<file path="src/rtl/tile_scan_gen.sv">
// Tile-grid scan generator: turns a VGA col/row stream into tile index and in-tile
// offset using incremental counters, delayed by PIPE pixel strobes.
module tile_scan_gen #(
  parameter int TILE   = 48,
  parameter int GRID_W = 10,
  parameter int GRID_H = 10,
  parameter int X0     = 80,
  parameter int Y0     = 0,
  parameter int COL_W  = 10,
  parameter int ROW_W  = 9,
  parameter int PIPE   = 2,
  parameter int SUB_W  = (TILE > 1) ? $clog2(TILE) : 1,
  parameter int TX_W   = (GRID_W > 1) ? $clog2(GRID_W) : 1,
  parameter int TY_W   = (GRID_H > 1) ? $clog2(GRID_H) : 1
) (
  input  logic             clk,
  input  logic             rstn,
  input  logic             pix_en,
  input  logic [COL_W-1:0] col_addr,
  input  logic [ROW_W-1:0] row_addr,
  output logic [TX_W-1:0]  tile_x,
  output logic [TY_W-1:0]  tile_y,
  output logic [SUB_W-1:0] sub_x,
  output logic [SUB_W-1:0] sub_y,
  output logic             in_grid,
  output logic             line_start,
  output logic             frame_start,
  output logic             out_valid
);

  if (X0 + GRID_W * TILE > (1 << COL_W)) begin : g_bad_col
    $error("tile_scan_gen: grid does not fit in col_addr range");
  end
  if (Y0 + GRID_H * TILE > (1 << ROW_W)) begin : g_bad_row
    $error("tile_scan_gen: grid does not fit in row_addr range");
  end
  if (PIPE < 1 || TILE < 2) begin : g_bad_par
    $error("tile_scan_gen: PIPE must be >= 1 and TILE >= 2");
  end

  localparam logic [COL_W-1:0] X0_C    = COL_W'(X0);
  localparam logic [ROW_W-1:0] Y0_C    = ROW_W'(Y0);
  localparam logic [SUB_W-1:0] SUB_TOP = SUB_W'(TILE - 1);
  localparam logic [TX_W-1:0]  TX_TOP  = TX_W'(GRID_W - 1);
  localparam logic [TY_W-1:0]  TY_TOP  = TY_W'(GRID_H - 1);

  typedef struct packed {
    logic             vld;
    logic             in_grid;
    logic             line_start;
    logic             frame_start;
    logic [TX_W-1:0]  tile_x;
    logic [TY_W-1:0]  tile_y;
    logic [SUB_W-1:0] sub_x;
    logic [SUB_W-1:0] sub_y;
  } stage_t;

  logic             h_act, v_act, h_act_n, v_act_n;
  logic [SUB_W-1:0] sub_x_q, sub_y_q, sub_x_n, sub_y_n;
  logic [TX_W-1:0]  tile_x_q, tile_x_n;
  logic [TY_W-1:0]  tile_y_q, tile_y_n;
  logic [COL_W-1:0] prev_col;
  logic [ROW_W-1:0] prev_row;
  logic             row_chg;
  stage_t           samp_p0;
  stage_t           pipe_p [1:PIPE];

  // Horizontal tracking: any non-consecutive column drops sync until the next X0.
  always_comb begin
    h_act_n  = h_act;
    sub_x_n  = sub_x_q;
    tile_x_n = tile_x_q;
    if (col_addr == X0_C) begin
      h_act_n  = 1'b1;
      sub_x_n  = '0;
      tile_x_n = '0;
    end else if (h_act && (col_addr == prev_col + COL_W'(1))) begin
      if (sub_x_q == SUB_TOP) begin
        sub_x_n = '0;
        if (tile_x_q == TX_TOP) begin
          tile_x_n = '0;
          h_act_n  = 1'b0;
        end else begin
          tile_x_n = tile_x_q + TX_W'(1);
        end
      end else begin
        sub_x_n = sub_x_q + SUB_W'(1);
      end
    end else begin
      h_act_n = 1'b0;
    end
  end

  // Vertical tracking only reacts to a change of row, so many strobes per line are harmless.
  assign row_chg = (row_addr != prev_row);

  always_comb begin
    v_act_n  = v_act;
    sub_y_n  = sub_y_q;
    tile_y_n = tile_y_q;
    if (row_chg) begin
      if (row_addr == Y0_C) begin
        v_act_n  = 1'b1;
        sub_y_n  = '0;
        tile_y_n = '0;
      end else if (v_act && (row_addr == prev_row + ROW_W'(1))) begin
        if (sub_y_q == SUB_TOP) begin
          sub_y_n = '0;
          if (tile_y_q == TY_TOP) begin
            tile_y_n = '0;
            v_act_n  = 1'b0;
          end else begin
            tile_y_n = tile_y_q + TY_W'(1);
          end
        end else begin
          sub_y_n = sub_y_q + SUB_W'(1);
        end
      end else begin
        v_act_n = 1'b0;
      end
    end
  end

  always_ff @(posedge clk or negedge rstn) begin
    if (!rstn) begin
      h_act    <= 1'b0;
      v_act    <= 1'b0;
      sub_x_q  <= '0;
      sub_y_q  <= '0;
      tile_x_q <= '0;
      tile_y_q <= '0;
      prev_col <= '0;
      prev_row <= '1;
    end else if (pix_en) begin
      h_act    <= h_act_n;
      v_act    <= v_act_n;
      sub_x_q  <= sub_x_n;
      sub_y_q  <= sub_y_n;
      tile_x_q <= tile_x_n;
      tile_y_q <= tile_y_n;
      prev_col <= col_addr;
      prev_row <= row_addr;
    end
  end

  // p0: sample for this strobe, coordinates forced to zero outside the grid
  always_comb begin
    samp_p0         = '0;
    samp_p0.vld     = 1'b1;
    samp_p0.in_grid = h_act_n && v_act_n;
    if (samp_p0.in_grid) begin
      samp_p0.tile_x      = tile_x_n;
      samp_p0.tile_y      = tile_y_n;
      samp_p0.sub_x       = sub_x_n;
      samp_p0.sub_y       = sub_y_n;
      samp_p0.line_start  = (sub_x_n == '0) && (tile_x_n == '0);
      samp_p0.frame_start = samp_p0.line_start && (sub_y_n == '0) && (tile_y_n == '0);
    end
  end

  // p1..pPIPE: delay line advancing only on pixel strobes
  always_ff @(posedge clk or negedge rstn) begin
    if (!rstn) begin
      for (int i = 1; i <= PIPE; i++) pipe_p[i] <= '0;
    end else if (pix_en) begin
      pipe_p[1] <= samp_p0;
      for (int i = 2; i <= PIPE; i++) pipe_p[i] <= pipe_p[i-1];
    end
  end

  assign tile_x      = pipe_p[PIPE].tile_x;
  assign tile_y      = pipe_p[PIPE].tile_y;
  assign sub_x       = pipe_p[PIPE].sub_x;
  assign sub_y       = pipe_p[PIPE].sub_y;
  assign in_grid     = pipe_p[PIPE].in_grid;
  assign line_start  = pipe_p[PIPE].line_start;
  assign frame_start = pipe_p[PIPE].frame_start;
  assign out_valid   = pipe_p[PIPE].vld;

endmodule

</file>
<file path="config.mk">
export PLATFORM = ihp-sg13g2
export DESIGN_NAME = tile_scan_gen
export DESIGN_NICKNAME = d
export VERILOG_FILES = /design/src/rtl/tile_scan_gen.sv
export SDC_FILE = /design/constraint.sdc
export NUM_CORES = 1
export LEC_CHECK = 0
export BUFFER_PORTS_ARGS = -buffer_cell sg13g2_buf_2
export CAP_MARGIN = 20
export CORE_MARGIN = 35
export CORE_UTILIZATION = 60
export DETAILED_ROUTE_END_ITERATION = 8
export PLACE_DENSITY = 0.82
export SYNTH_ARGS = -nofsm -noshare
export SYNTH_HDL_FRONTEND = slang
export SYNTH_SLANG_ARGS = --single-unit
</file>
<file path="constraint.sdc">
create_clock -name clk -period 2.2 [get_ports clk]
set_clock_uncertainty 0.05 [all_clocks]
set_input_delay 0.33 -clock clk [delete_from_list [all_inputs] [get_ports clk]]
set_output_delay 0.33 -clock clk [all_outputs]
set_load 0.01 [all_outputs]
</file>
# Yosys cells after proc, flatten, opt, wreduce, memory -nomap -nowiden
# Index checks and enable logic that the tools add are counted.
# totals
ff_bits	89
word_cells	75
inputBits	22
n_memories	0
rom_bits	0
mem_bits_rw	0
latch_bits	0
out_inout_bits	24
# op_classes
mul	0
reduce_logical	11
mux	26
bitwise	0
div_mod_pow	0
n_shift	0
eq_ne	8
add_sub_neg	6
order_cmp	0
# ops
operator	n
6-bit 2-to-1 mux	7
4-bit 2-to-1 mux	9
22-bit 2-to-1 mux	1
6-bit by 1-bit adder with 6-bit output (second input constant)	2
6-bit equality test (second input constant)	2
6-bit zero test	2
10-bit by 1-bit adder with 10-bit output (second input constant)	1
10-bit equality test	1
10-bit by 7-bit equality test with 1-bit output (second input constant)	1
9-bit by 1-bit adder with 9-bit output (second input constant)	1
9-bit equality test	1
9-bit zero test	1
1-bit 2-to-1 mux	9
9-bit inequality test	1
4-bit by 1-bit adder with 4-bit output (second input constant)	2
4-bit equality test (second input constant)	2
4-bit zero test	2
1-bit logical AND	6

# Logic depth before layout (Yosys ltp)
# Gate-level depths: netlist of run 1.
# logic_depth
depth_word	10
ltp_mapped	12
ltp_nobuf	8

# Least setup slack after synthesis of run 1
# No wires, ideal clock.
# synth_path
path_kind	input port to flip-flop
startpoint	input port row_addr[1]
endpoint	register pipe_p[44] (netlist bit)
arrival_ps	1651
n_path_buf	3
cell_stages	11
path_slack_ps	360
path_cell_list	buf_1 -> or4_1 -> a221oi_1 -> nand3b_1 -> a221oi_1 -> buf_2 -> a21oi_2 -> nand3b_1 -> buf_4 -> or4_1 -> a221oi_1
# synth_via
elab_chain_len	9
elab_cells_between_ends	19
# synth_rtl
element	line_no	text
from (decl)	20	input logic [ROW_W-1:0] row_addr,
9-bit equality test	106	end else if (v_act && (row_addr == prev_row + ROW_W'(1))) begin
1-bit logical AND	106	
6-bit 2-to-1 mux	106	
6-bit 2-to-1 mux	102	if (row_addr == Y0_C) begin
6-bit 2-to-1 mux	101	if (row_chg) begin
6-bit zero test	157	samp_p0.frame_start = samp_p0.line_start && (sub_y_n == '0) && (tile_y_n == '0);
1-bit logical AND (2 in a row)	157	
22-bit 2-to-1 mux *	151	if (samp_p0.in_grid) begin
to (decl)	66	stage_t pipe_p [1:PIPE];
# Every way passes the cells marked *; elsewhere a longest branch is shown, timed or not.
# A chain may end at the register's enable or synchronous reset.

# Worst setup path in the final report of run 1
# layout_path
startpoint	register prev_row[1]
endpoint	register pipe_p[39] (netlist bit)
# layout_via
elab_chain_len	8
elab_cells_between_ends	12
# layout_rtl
element	line_no	text
from (decl)	63	logic [ROW_W-1:0] prev_row;
from (signal assigned)	142	prev_row <= row_addr;
9-bit by 1-bit adder with 9-bit output	106	
9-bit equality test	106	
1-bit logical AND	106	
1-bit 2-to-1 mux	106	
1-bit 2-to-1 mux	102	
1-bit 2-to-1 mux	101	
1-bit logical AND	150	samp_p0.in_grid = h_act_n && v_act_n;
22-bit 2-to-1 mux *	151	
# Marked as above.

==> reports/results.ini, run 1 <==
[synthesis]
syn_area_um2 = 8941
syn_nets = 549
ys_top_cells_by_area = dfrbpq_1 (49%), mux2_1 (8.7%), o21ai_1 (4.4%)
synth_cell_type_count = 29
synth-warning-count = 1
ys_seq_area_share_pct = 48.76
synth_largest_area_cell = dfrbpq_1
syn_inst = 527
syn_area_per_cell_um2 = 16.97
synth-seq-cells = 89
synth_top_area_share_pct = 48.76

[final_layout]
antenna-diode-count = 0
final_util_pct = 67.42
final-instance-count-excl-fill = 580
nNetsFinal = 597
area_delta_synth_final_pct = 7.731
drive_above_1_share_pct = 11.55

[cts]
cts-root-buf = buf_4
numCtsBuffers = 17
cts_tree = done
clkSlewWorstSetupHoldPaths_ns = 0.04
cts_max_level = 4
cts_hold_buffers = 0
cts_setup_buffers = 0
clockBufferDepth = 2
insertion_delay_ns = 0.34
cts_sinks = 89
post_cts_resized = 0

[placed_design]
place.port_buffers = 45
gp_congestion = 0.5105
dp_hpwl_um = 12200
dp_cells = 556

[drt]
drt-total-wl_um = 15740
vias = 3870
ant_nets = 0
via_per_inst = 6.672
drtPass1Iterations = 4
drcViolationCount = 0
wire_per_inst_um = 27.14
drt-initial-drc-count = 145

[setup_path]
critPathLaunchType = register
crit_type = register to register
worstPathArrival_ns = 2.23
endpoint_kind = register
crit_required_ns = 2.37
crit_fanout = 7

[min_path]
hp-class = primary input to register

[timing]
setup_viol = 0
slew_headroom_pct = 88.50
fmax_mhz = 485.1
report.final.hold_viol_count = 0
min_period_ns = 2.061
report.final.slew_viol_count = 0
finalCritPeriodShare_pct = 93.69
setup-tns-final_ns = 0
timing_worst_slew_pin_value_ns = 0.2885
drv_fanout = 1
rsz0062_at_grt = false

[pwr]
combPwrFrac_pct = 6.9
seqPwrFrac_pct = 65.1
clkPwrFrac_pct = 28.0
power_density_nw_per_um2 = 360.5
netSwitchingFraction_pct = 16.72
switchingPower_mw = 0.5807
ir_drop_mv = 7.499
p_int_mw = 2.891
p_leak_nw = 348.3

[floorplan]
dieWidth_um = 192.1
start_util_pct = 62.59
nWellTaps = 0
ios = 46
rows = 31
fp.coreArea_um2 = 14290
die_y_um = 192.1
die-area_um2 = 36890

[global_routing]
grt_usage_pct = 5.784
grt_antenna_before_repair = 0
grt.overflow.total = 0
grt_max_degree = 17
grt_pass1_wl_um = 25220
grt_pass1_vias = 3957

[status]
violations = max-fanout violations
run_status = finished, violations left

[job]
maxCapViolCount = 0

power groups by stage:
stage | sequential [mW] | combinational (mW) | clock, mW
detailed placement | 2.28 | 0.236 | 0
global placement | 2.28 | 0.229 | 0
finish | 2.26 | 0.239 | 0.973
floorplan | 2.27 | 0.171 | 0
CTS | 2.26 | 0.238 | 0.987
global route | 2.26 | 0.263 | 1.05
cell families after synthesis:
group / after synthesis / share of synthesized area (%)
AOI/OAI and AO/OA: 100 / 11.73
xor gates and xnor gates: 32 / 5.195
buffers and inverters: 75 / 6.352
DFF: 89 / 48.76
muxes: 43 / 8.726
and+or+nand+nor: 188 / 19.24
registers in the layout, indices dropped and copies added, names as in the netlist, 4 cells and up:
| signal | flops |
|---|---|
| tile_x | 4 |
| tile_y | 4 |
| sub_x | 6 |
| sub_y | 6 |
| tile_y_q | 4 |
| prev_col | 10 |
| sub_x_q | 6 |
| sub_y_q | 6 |
| tile_x_q | 4 |
| pipe_p | 24 |
| prev_row | 9 |
routing by layer:
layer | track usage [%] | up-vias | wire length [µm]
Metal4 | 0.02380 | 0 | 498
Metal3 | 9.253 | 101 | 7096
Metal1 | - | 1981 | -
Metal5 | 0 | - | 0
Metal2 | 14.40 | 1788 | 8148
metrics by stage:
stage | worst slack [ns] | area, µm² | total power [mW] | hold WS (ns)
6_report | 0.1387 | 9633 | 3.472 | 0.09678
4_1_cts | 0.1618 | 9633 | 3.483 | 0.08488
2_1_floorplan | 0.3605 | 8941 | 2.436 | 0.2176
3_3_place_gp | 0.1437 | 9203 | 2.506 | 0.2308
3_5_place_dp | 0.04287 | 9203 | 2.517 | 0.2311
5_1_grt | 0.04373 | 9633 | 3.574 | 0.07213
Yosys cell counts:
cell type and n:
nand4_1 10, mux2_1 43, and2_1 13, nor2_1 33
nor3_1 13, a21oi_1 22, xnor2_1 21, nand3_1 13
or4_1 2, a221oi_1 11, nor2b_1 9, buf_1 52
xor2_1 11, o21ai_1 43, nand3b_1 3, nand2_1 42
a21o_1 19, inv_1 11, nand2b_1 15, buf_2 8
a22oi_1 4, dfrbpq_1 89, buf_4 4, a21oi_2 1
or3_1 7, nor4_1 5, or2_1 6, and4_1 8
and3_1 9
cell usage in the layout (no fill, tap or decap), types with 5 or more instances in the layout:
cell,instances
nand2b_1,15
a21oi_1,22
xor2_1,11
a221oi_1,11
xnor2_1,21
mux2_1,43
and4_1,8
inv_1,18
nor4_1,5
o21ai_1,43
nand2_1,42
and2_1,13
buf_8,16
or3_1,7
nor2_1,33
buf_1,44
nand3_1,13
dfrbpq_1,89
and3_1,9
buf_2,48
nand4_1,10
nor3_1,13
or2_1,6
a21o_1,19
nor2b_1,9
worst max-delay path, stage by stage (launching register included):
cell	delay [ns]
dfrbpq_1	0.23
or3_1	0.23
o21ai_1	0.12
nand4_1	0.12
a221oi_1	0.25
buf_1	0.16
buf_1	0.17
and2_1	0.20
a22oi_1	0.12
a221oi_1	0.18
a21o_1	0.11
final cells by class:
class	instances	area, µm²
clock buffer	17	391.9
clock inverter	7	38.10
fill	672	4654
inverter	11	59.88
multi-input combinational	363	4013
sequential	89	4360
timing repair buffer	93	769.3
worst paths after layout:
| check | from | endpoint | slack (ns) | cells after the start |
|---|---|---|---|---|
| setup / recovery | prev_row[1] | pipe_p[39] | 0.14 | 10 |
| hold / removal | row_addr[8] | prev_row[8] | 0.1 | 2 |
| setup reg to reg | prev_row[1] | pipe_p[39] | 0.14 | 10 |
| hold reg to reg | pipe_p[42] | pipe_p[42] | 0.24 | 2 |
| max in group asynchronous | rstn | prev_row[4] | 1.31 | 4 |
| min in group asynchronous | rstn | sub_y[2] | 0.27 | 2 |
Note: power is estimated with default switching activity, not from simulation.
==> run 2: changes to the inputs <==
CELL_PAD_IN_SITES_DETAIL_PLACEMENT = 1   (was unset)
CELL_PAD_IN_SITES_GLOBAL_PLACEMENT = 2   (was unset)
CORE_UTILIZATION = 44   (was 60)
CTS_CLUSTER_SIZE = 7   (was unset)
PLACE_DENSITY = unset   (was 0.82)
PLACE_DENSITY_LB_ADDON = 0.1   (was unset)
clock period = 2.65 ns   (was 2.2 ns; I/O delays follow)
==> reports/results.ini, run 2 (same netlist as run 1, synthesis figures left out) <==
[status]
run_status = finished, violations left
violations = max-fanout violations

[floorplan]
dieWidth_um = 212.6  ; +11%
die-area_um2 = 45180  ; +22%
nWellTaps = 0  ; unchanged
ios = 46  ; unchanged
start_util_pct = 46.25  ; -16 points
rows = 36  ; +16%
die_y_um = 212.6  ; +11%
fp.coreArea_um2 = 19330  ; +35%

[timing]
finalCritPeriodShare_pct = 80.83  ; -13 points
drv_fanout = 1  ; unchanged
rsz0062_at_grt = false
setup_viol = 0  ; unchanged
report.final.hold_viol_count = 0  ; unchanged
min_period_ns = 2.142  ; +0.08079 ns
holdWs_ns = 0.2074  ; +0.1106 ns
setup-tns-final_ns = 0  ; unchanged
timing_worst_slew_pin_value_ns = 0.3435  ; +0.05507 ns
report.final.slew_viol_count = 0  ; unchanged
slew_headroom_pct = 86.30  ; -2.2 points
fmax_mhz = 466.8  ; -3.8%
fin_ws_ns = 0.5079  ; +0.3692 ns

[cts]
cts_sinks = 89  ; unchanged
post_cts_resized = 0  ; unchanged
clockBufferDepth = 2  ; unchanged
insertion_delay_ns = 0.30  ; -0.04 ns
cts_setup_buffers = 0  ; unchanged
cts_hold_buffers = 0  ; unchanged
cts_max_level = 4  ; unchanged
cts_tree = done
cts-root-buf = buf_8
clkSlewWorstSetupHoldPaths_ns = 0.03  ; about the same
numCtsBuffers = 17  ; unchanged

[global_routing]
grt_usage_pct = 5.160  ; -0.62 points
grt_pass1_wl_um = 27330  ; +8.4%
grt_antenna_before_repair = 0  ; unchanged
grt_max_degree = 17  ; unchanged
grt_pass1_vias = 4077  ; +3.0%
grt.overflow.total = 0  ; unchanged

[final_layout]
largest_reg_flops = 24  ; unchanged
top_register = pipe_p
nNetsFinal = 596  ; -0.17%
antenna-diode-count = 0  ; unchanged
layout_commonest_cell = dfrbpq_1
final_cell_mix = dfrbpq_1 (89), buf_2 (47), buf_1 (45)
area_delta_synth_final_pct = 11.55
reg_top3 = pipe_p: 24 flops, prev_col: 10 flops, prev_row: 9 flops
drive_above_1_share_pct = 11.23  ; -0.33 points

[drt]
drt-total-wl_um = 17200  ; +9.3%
ant_nets = 0  ; unchanged
drt-initial-drc-count = 172  ; +19%
vias = 3755  ; -3.0%
drcViolationCount = 0  ; unchanged
via_per_inst = 6.485  ; -2.8%
wire_per_inst_um = 29.71  ; +9.5%
drtPass1Iterations = 4  ; unchanged

[job]
maxCapViolCount = 0  ; unchanged

[pwr]
ir_drop_mv = 3.427  ; -54%
p_leak_nw = 592.8  ; +70%
power_density_nw_per_um2 = 343.1  ; -4.8%
report.power.total_mw = 3.422  ; -1.5%

[placed_design]
dp_hpwl_um = 13290  ; +9.0%
gp_congestion = 0.4896  ; -4.1%
place.port_buffers = 45  ; unchanged
detailedPlace.worstSlack_ns = 0.3803  ; +0.3374 ns

[min_path]
hp-class = primary input to register

[setup_path]
critPathLaunchType = register
crit_fanout = 8  ; +1
crit_required_ns = 2.75  ; +0.38 ns
worstPathArrival_ns = 2.24  ; about the same
crit_type = register to register
endpoint_kind = register

-- run 2: path summary, 6_finish.rpt --
check                                   end  slack, ns   startpoint  cells past startpoint
min in group asynchronous          sub_x[1]       0.28         rstn                      1
worst min register to register   pipe_p[38]       0.24   pipe_p[38]                      2
worst max-delay path             pipe_p[44]       0.51  prev_col[1]                      9
worst max register to register   pipe_p[44]       0.51  prev_col[1]                      9
max in group asynchronous         out_valid       1.50         rstn                      4
worst min-delay path            prev_row[8]       0.21  row_addr[8]                      2
-- run 2: final cells by class --
type	instances	area [µm²]
Multi-Input combinational cell	363	4013
Sequential cell	89	4360
Fill cell	1258	9360
Clock inverter	7	38.10
Clock buffer	17	749.3
Timing Repair Buffer	92	753.0
Inverter	11	59.88
-- run 2: where the power goes --
part	internal (mW)	total [mW]	switching, mW
sequential	1.85	1.88	0.0300
clock	0.911	1.34	0.433
combinational	0.0924	0.200	0.107
total	2.85	3.42	0.570
-- run 2: routing by layer --
metal / wire [µm] / GRT usage [%] / share of wire [%] / vias to the layer above
Metal1: - / - / - / 1976
Metal2: 8955 / 12.14 / 52 / 1767
Metal3: 8198 / 8.815 / 48 / 12
Metal4: 47 / 0 / 0.27 / 0
Metal5: 0 / 0 / 0 / -
-- run 2: per-stage QoR --
stage,util [%],cells,cell area (µm²)
2_1_floorplan,-,527,8941
3_3_place_gp,47.51,555,9186
3_5_place_dp,47.51,555,9186
4_1_cts,51.59,579,9974
5_1_grt,51.59,579,9974
6_report,51.59,579,9974
-- run 2: worst max-delay path: stages (launching register included) --
cell and delay, ns:
dfrbpq_1 0.23, nand4_1 0.18, nor3_1 0.19, nand2b_1 0.08, a221oi_1 0.26, buf_1 0.21, nand4_1 0.26, xor2_1 0.27
a221oi_1 0.12, a221oi_1 0.12
==> run 3: changes to the inputs <==
CORE_UTILIZATION = 37   (was 44)
clock period = 1.8 ns   (was 2.65 ns; I/O delays follow)
==> reports/results.ini, run 3 (same netlist as run 1, synthesis figures left out) <==
[final_layout]
final_util_pct = 45.85  ; -5.7 points
fillCellCount = 1584  ; +26%
drive_above_1_share_pct = 15.41  ; +4.2 points
largest_reg_flops = 24  ; unchanged
nNetsFinal = 679  ; +14%
area_delta_synth_final_pct = 20.21
reg_top3 = pipe_p: 24 flops, prev_col: 10 flops, prev_row: 9 flops
antenna-diode-count = 0  ; unchanged
layout_commonest_cell = buf_1
final-instance-count-excl-fill = 662  ; +14%
top_register = pipe_p
final_cell_mix = buf_1 (109), dfrbpq_1 (86), buf_2 (61)

[setup_path]
crit_type = register to register
max_stage_delay_ns = 0.23  ; -0.04 ns
timing.rr.end = pipe_p[44]
r2r_cells = 10  ; +1
crit_required_ns = 1.90  ; -0.85 ns
worst-path-stages = 10  ; +1
worstPathArrival_ns = 1.89  ; -0.35 ns
critical-path-slowest-cell = a221oi_1
crit_buf_inv = 3  ; +2
crit_path_start = prev_col[3]
timing.rr.start = prev_col[3]
cp_top_family = compound AO/OA/AOI/OAI gates
cpMostUsedCell = buf_1
endpoint_kind = register
crit_chain = buf_1, xnor2_1, buf_1, a221oi_1, nor2_2, buf_1, a21o_1, and3_1, or4_1, a221oi_1
crit_fanout = 6  ; -2
critPathLaunchType = register
r2r_slack_ns = 0.01  ; -0.49 ns

[timing]
timing_worst_slew_pin_value_ns = 0.2562  ; -0.08732 ns
report.final.slew_viol_count = 0  ; unchanged
fin_ws_ns = 0.01473  ; -0.4932 ns
finalCritPeriodShare_pct = 99.18  ; +18 points
report.final.hold_viol_count = 0  ; unchanged
min_period_ns = 1.785  ; -0.3568 ns
slew_headroom_pct = 89.78  ; +3.5 points
rsz0062_at_grt = true
fmax_mhz = 560.1  ; +20%
setup_viol = 0  ; unchanged
drv_fanout = 1  ; unchanged

[cts]
cts_sinks = 89  ; unchanged
cts_tree = done
clockBufferDepth = 2  ; unchanged
clkSlewWorstSetupHoldPaths_ns = 0.03  ; about the same
cts_max_level = 4  ; unchanged
insertion_delay_ns = 0.30  ; about the same
cts-root-buf = buf_8
numCtsBuffers = 17  ; unchanged

[global_routing]
grt_antenna_before_repair = 0  ; unchanged
grt_pass1_vias = 4430  ; +8.7%
grt_max_degree = 17  ; unchanged
grt_usage_pct = 4.810  ; -0.35 points
grt_pass1_wl_um = 28750  ; +5.2%
grt.overflow.total = 0  ; unchanged

[placed_design]
gp_congestion = 0.4749  ; -3.0%
dp_cells = 628  ; +13%
detailedPlace.worstSlack_ns = -0.1284  ; -0.5087 ns
dp_hpwl_um = 14470  ; +8.8%
place.port_buffers = 45  ; unchanged

[drt]
ant_nets = 0  ; unchanged
drtPass1Iterations = 4  ; unchanged
via_per_inst = 6.057  ; -6.6%
dr_wl_metal3_um = 8340  ; +1.7%
drcViolationCount = 0  ; unchanged
drt-total-wl_um = 18480  ; +7.4%
wire_per_inst_um = 27.91  ; -6.0%
vias = 4010  ; +6.8%
drt-initial-drc-count = 120  ; -30%
wl_metal4_um = 199  ; +320%
wirelength_metal2_um = 9939  ; +11%

[min_path]
hp-class = primary input to register
whs_endpoint = prev_row[2]
hold_depth = 2  ; unchanged
hold_path_startpoint = row_addr[2]

[floorplan]
rows = 40  ; +11%
fp.coreArea_um2 = 23440  ; +21%
start_util_pct = 38.14  ; -8.1 points
nWellTaps = 0  ; unchanged
die_y_um = 225.5  ; +6.1%
ios = 46  ; unchanged
die-area_um2 = 50830  ; +13%
dieWidth_um = 225.5  ; +6.1%

[status]
run_status = finished, violations left
violations = max-fanout violations

[pwr]
report.power.total_mw = 5.056  ; +48%
p_leak_nw = 803.3  ; +36%
power_density_nw_per_um2 = 470.4  ; +37%
ir_drop_mv = 7.549  ; +120%

[job]
maxCapViolCount = 0  ; unchanged

-- run 3: cell types whose count changed in the layout (fill, tap and decap cells not counted), moves of 4 or more --
cell and delta:
nand2_1 -6, buf_2 +14, buf_8 +4, buf_1 +64
nand2_2 +6
-- run 3: cell type report --
class / count / area [µm²] / share of cell area (%)
clock buffer: 17 / 749.3 / 6.972
clock inverter: 7 / 38.10 / 0.3545
inverter: 11 / 59.88 / 0.5571
multi-input combinational: 363 / 4082 / 37.98
sequential: 89 / 4365 / 40.61
timing repair buffer: 175 / 1453 / 13.52
-- run 3: how the worst max path moves through the flow --
stage | end | slack, ns
floorplan | pipe_p[44] | 0.02
global placement | pipe_p[44] | -0.06
detailed placement | pipe_p[44] | -0.13
CTS | pipe_p[44] | -0.03
global route | pipe_p[44] | -0.17
finish | pipe_p[44] | 0.01
-- run 3: power breakdown --
group          total [mW]  internal, mW  switching, mW
combinational       0.341         0.162          0.179
sequential           2.76          2.72         0.0377
clock                1.96          1.34          0.614
-- run 3: worst register-to-register path, stage by stage (launching register included) --
cell and delay [ns]:
dfrbpq_2 0.19, buf_1 0.08, xnor2_1 0.13, buf_1 0.09
a221oi_1 0.23, nor2_2 0.14, buf_1 0.14, a21o_1 0.13
and3_1 0.08, or4_1 0.23, a221oi_1 0.15
-- run 3: through the flow --
stage	TNS [ns]	cell area, µm²	hold WS, ns
after global routing	-2.677	10750	0.06379
after detailed placement	-0.7102	9756	0.2364
after global placement	-0.4897	9756	0.2329
after floorplan	0	8941	0.2176
after CTS	-0.04108	10600	0.06405
final	0	10750	0.08657
-- run 3: what timing repair did --
item	4_1_cts	5_1_grt
setup buffers	4	7
endpoints found under the setup margin	4	33
gates cloned	0	0
hold buffers	0	0
pin swaps	9	14
resized for setup	7	23
-- run 3: layer usage --
metal | GRT usage (%) | part of all wire [%]
Metal5 | 0 | 0
Metal4 | 0 | 1.1
Metal3 | 8.079 | 45
Metal2 | 11.48 | 54
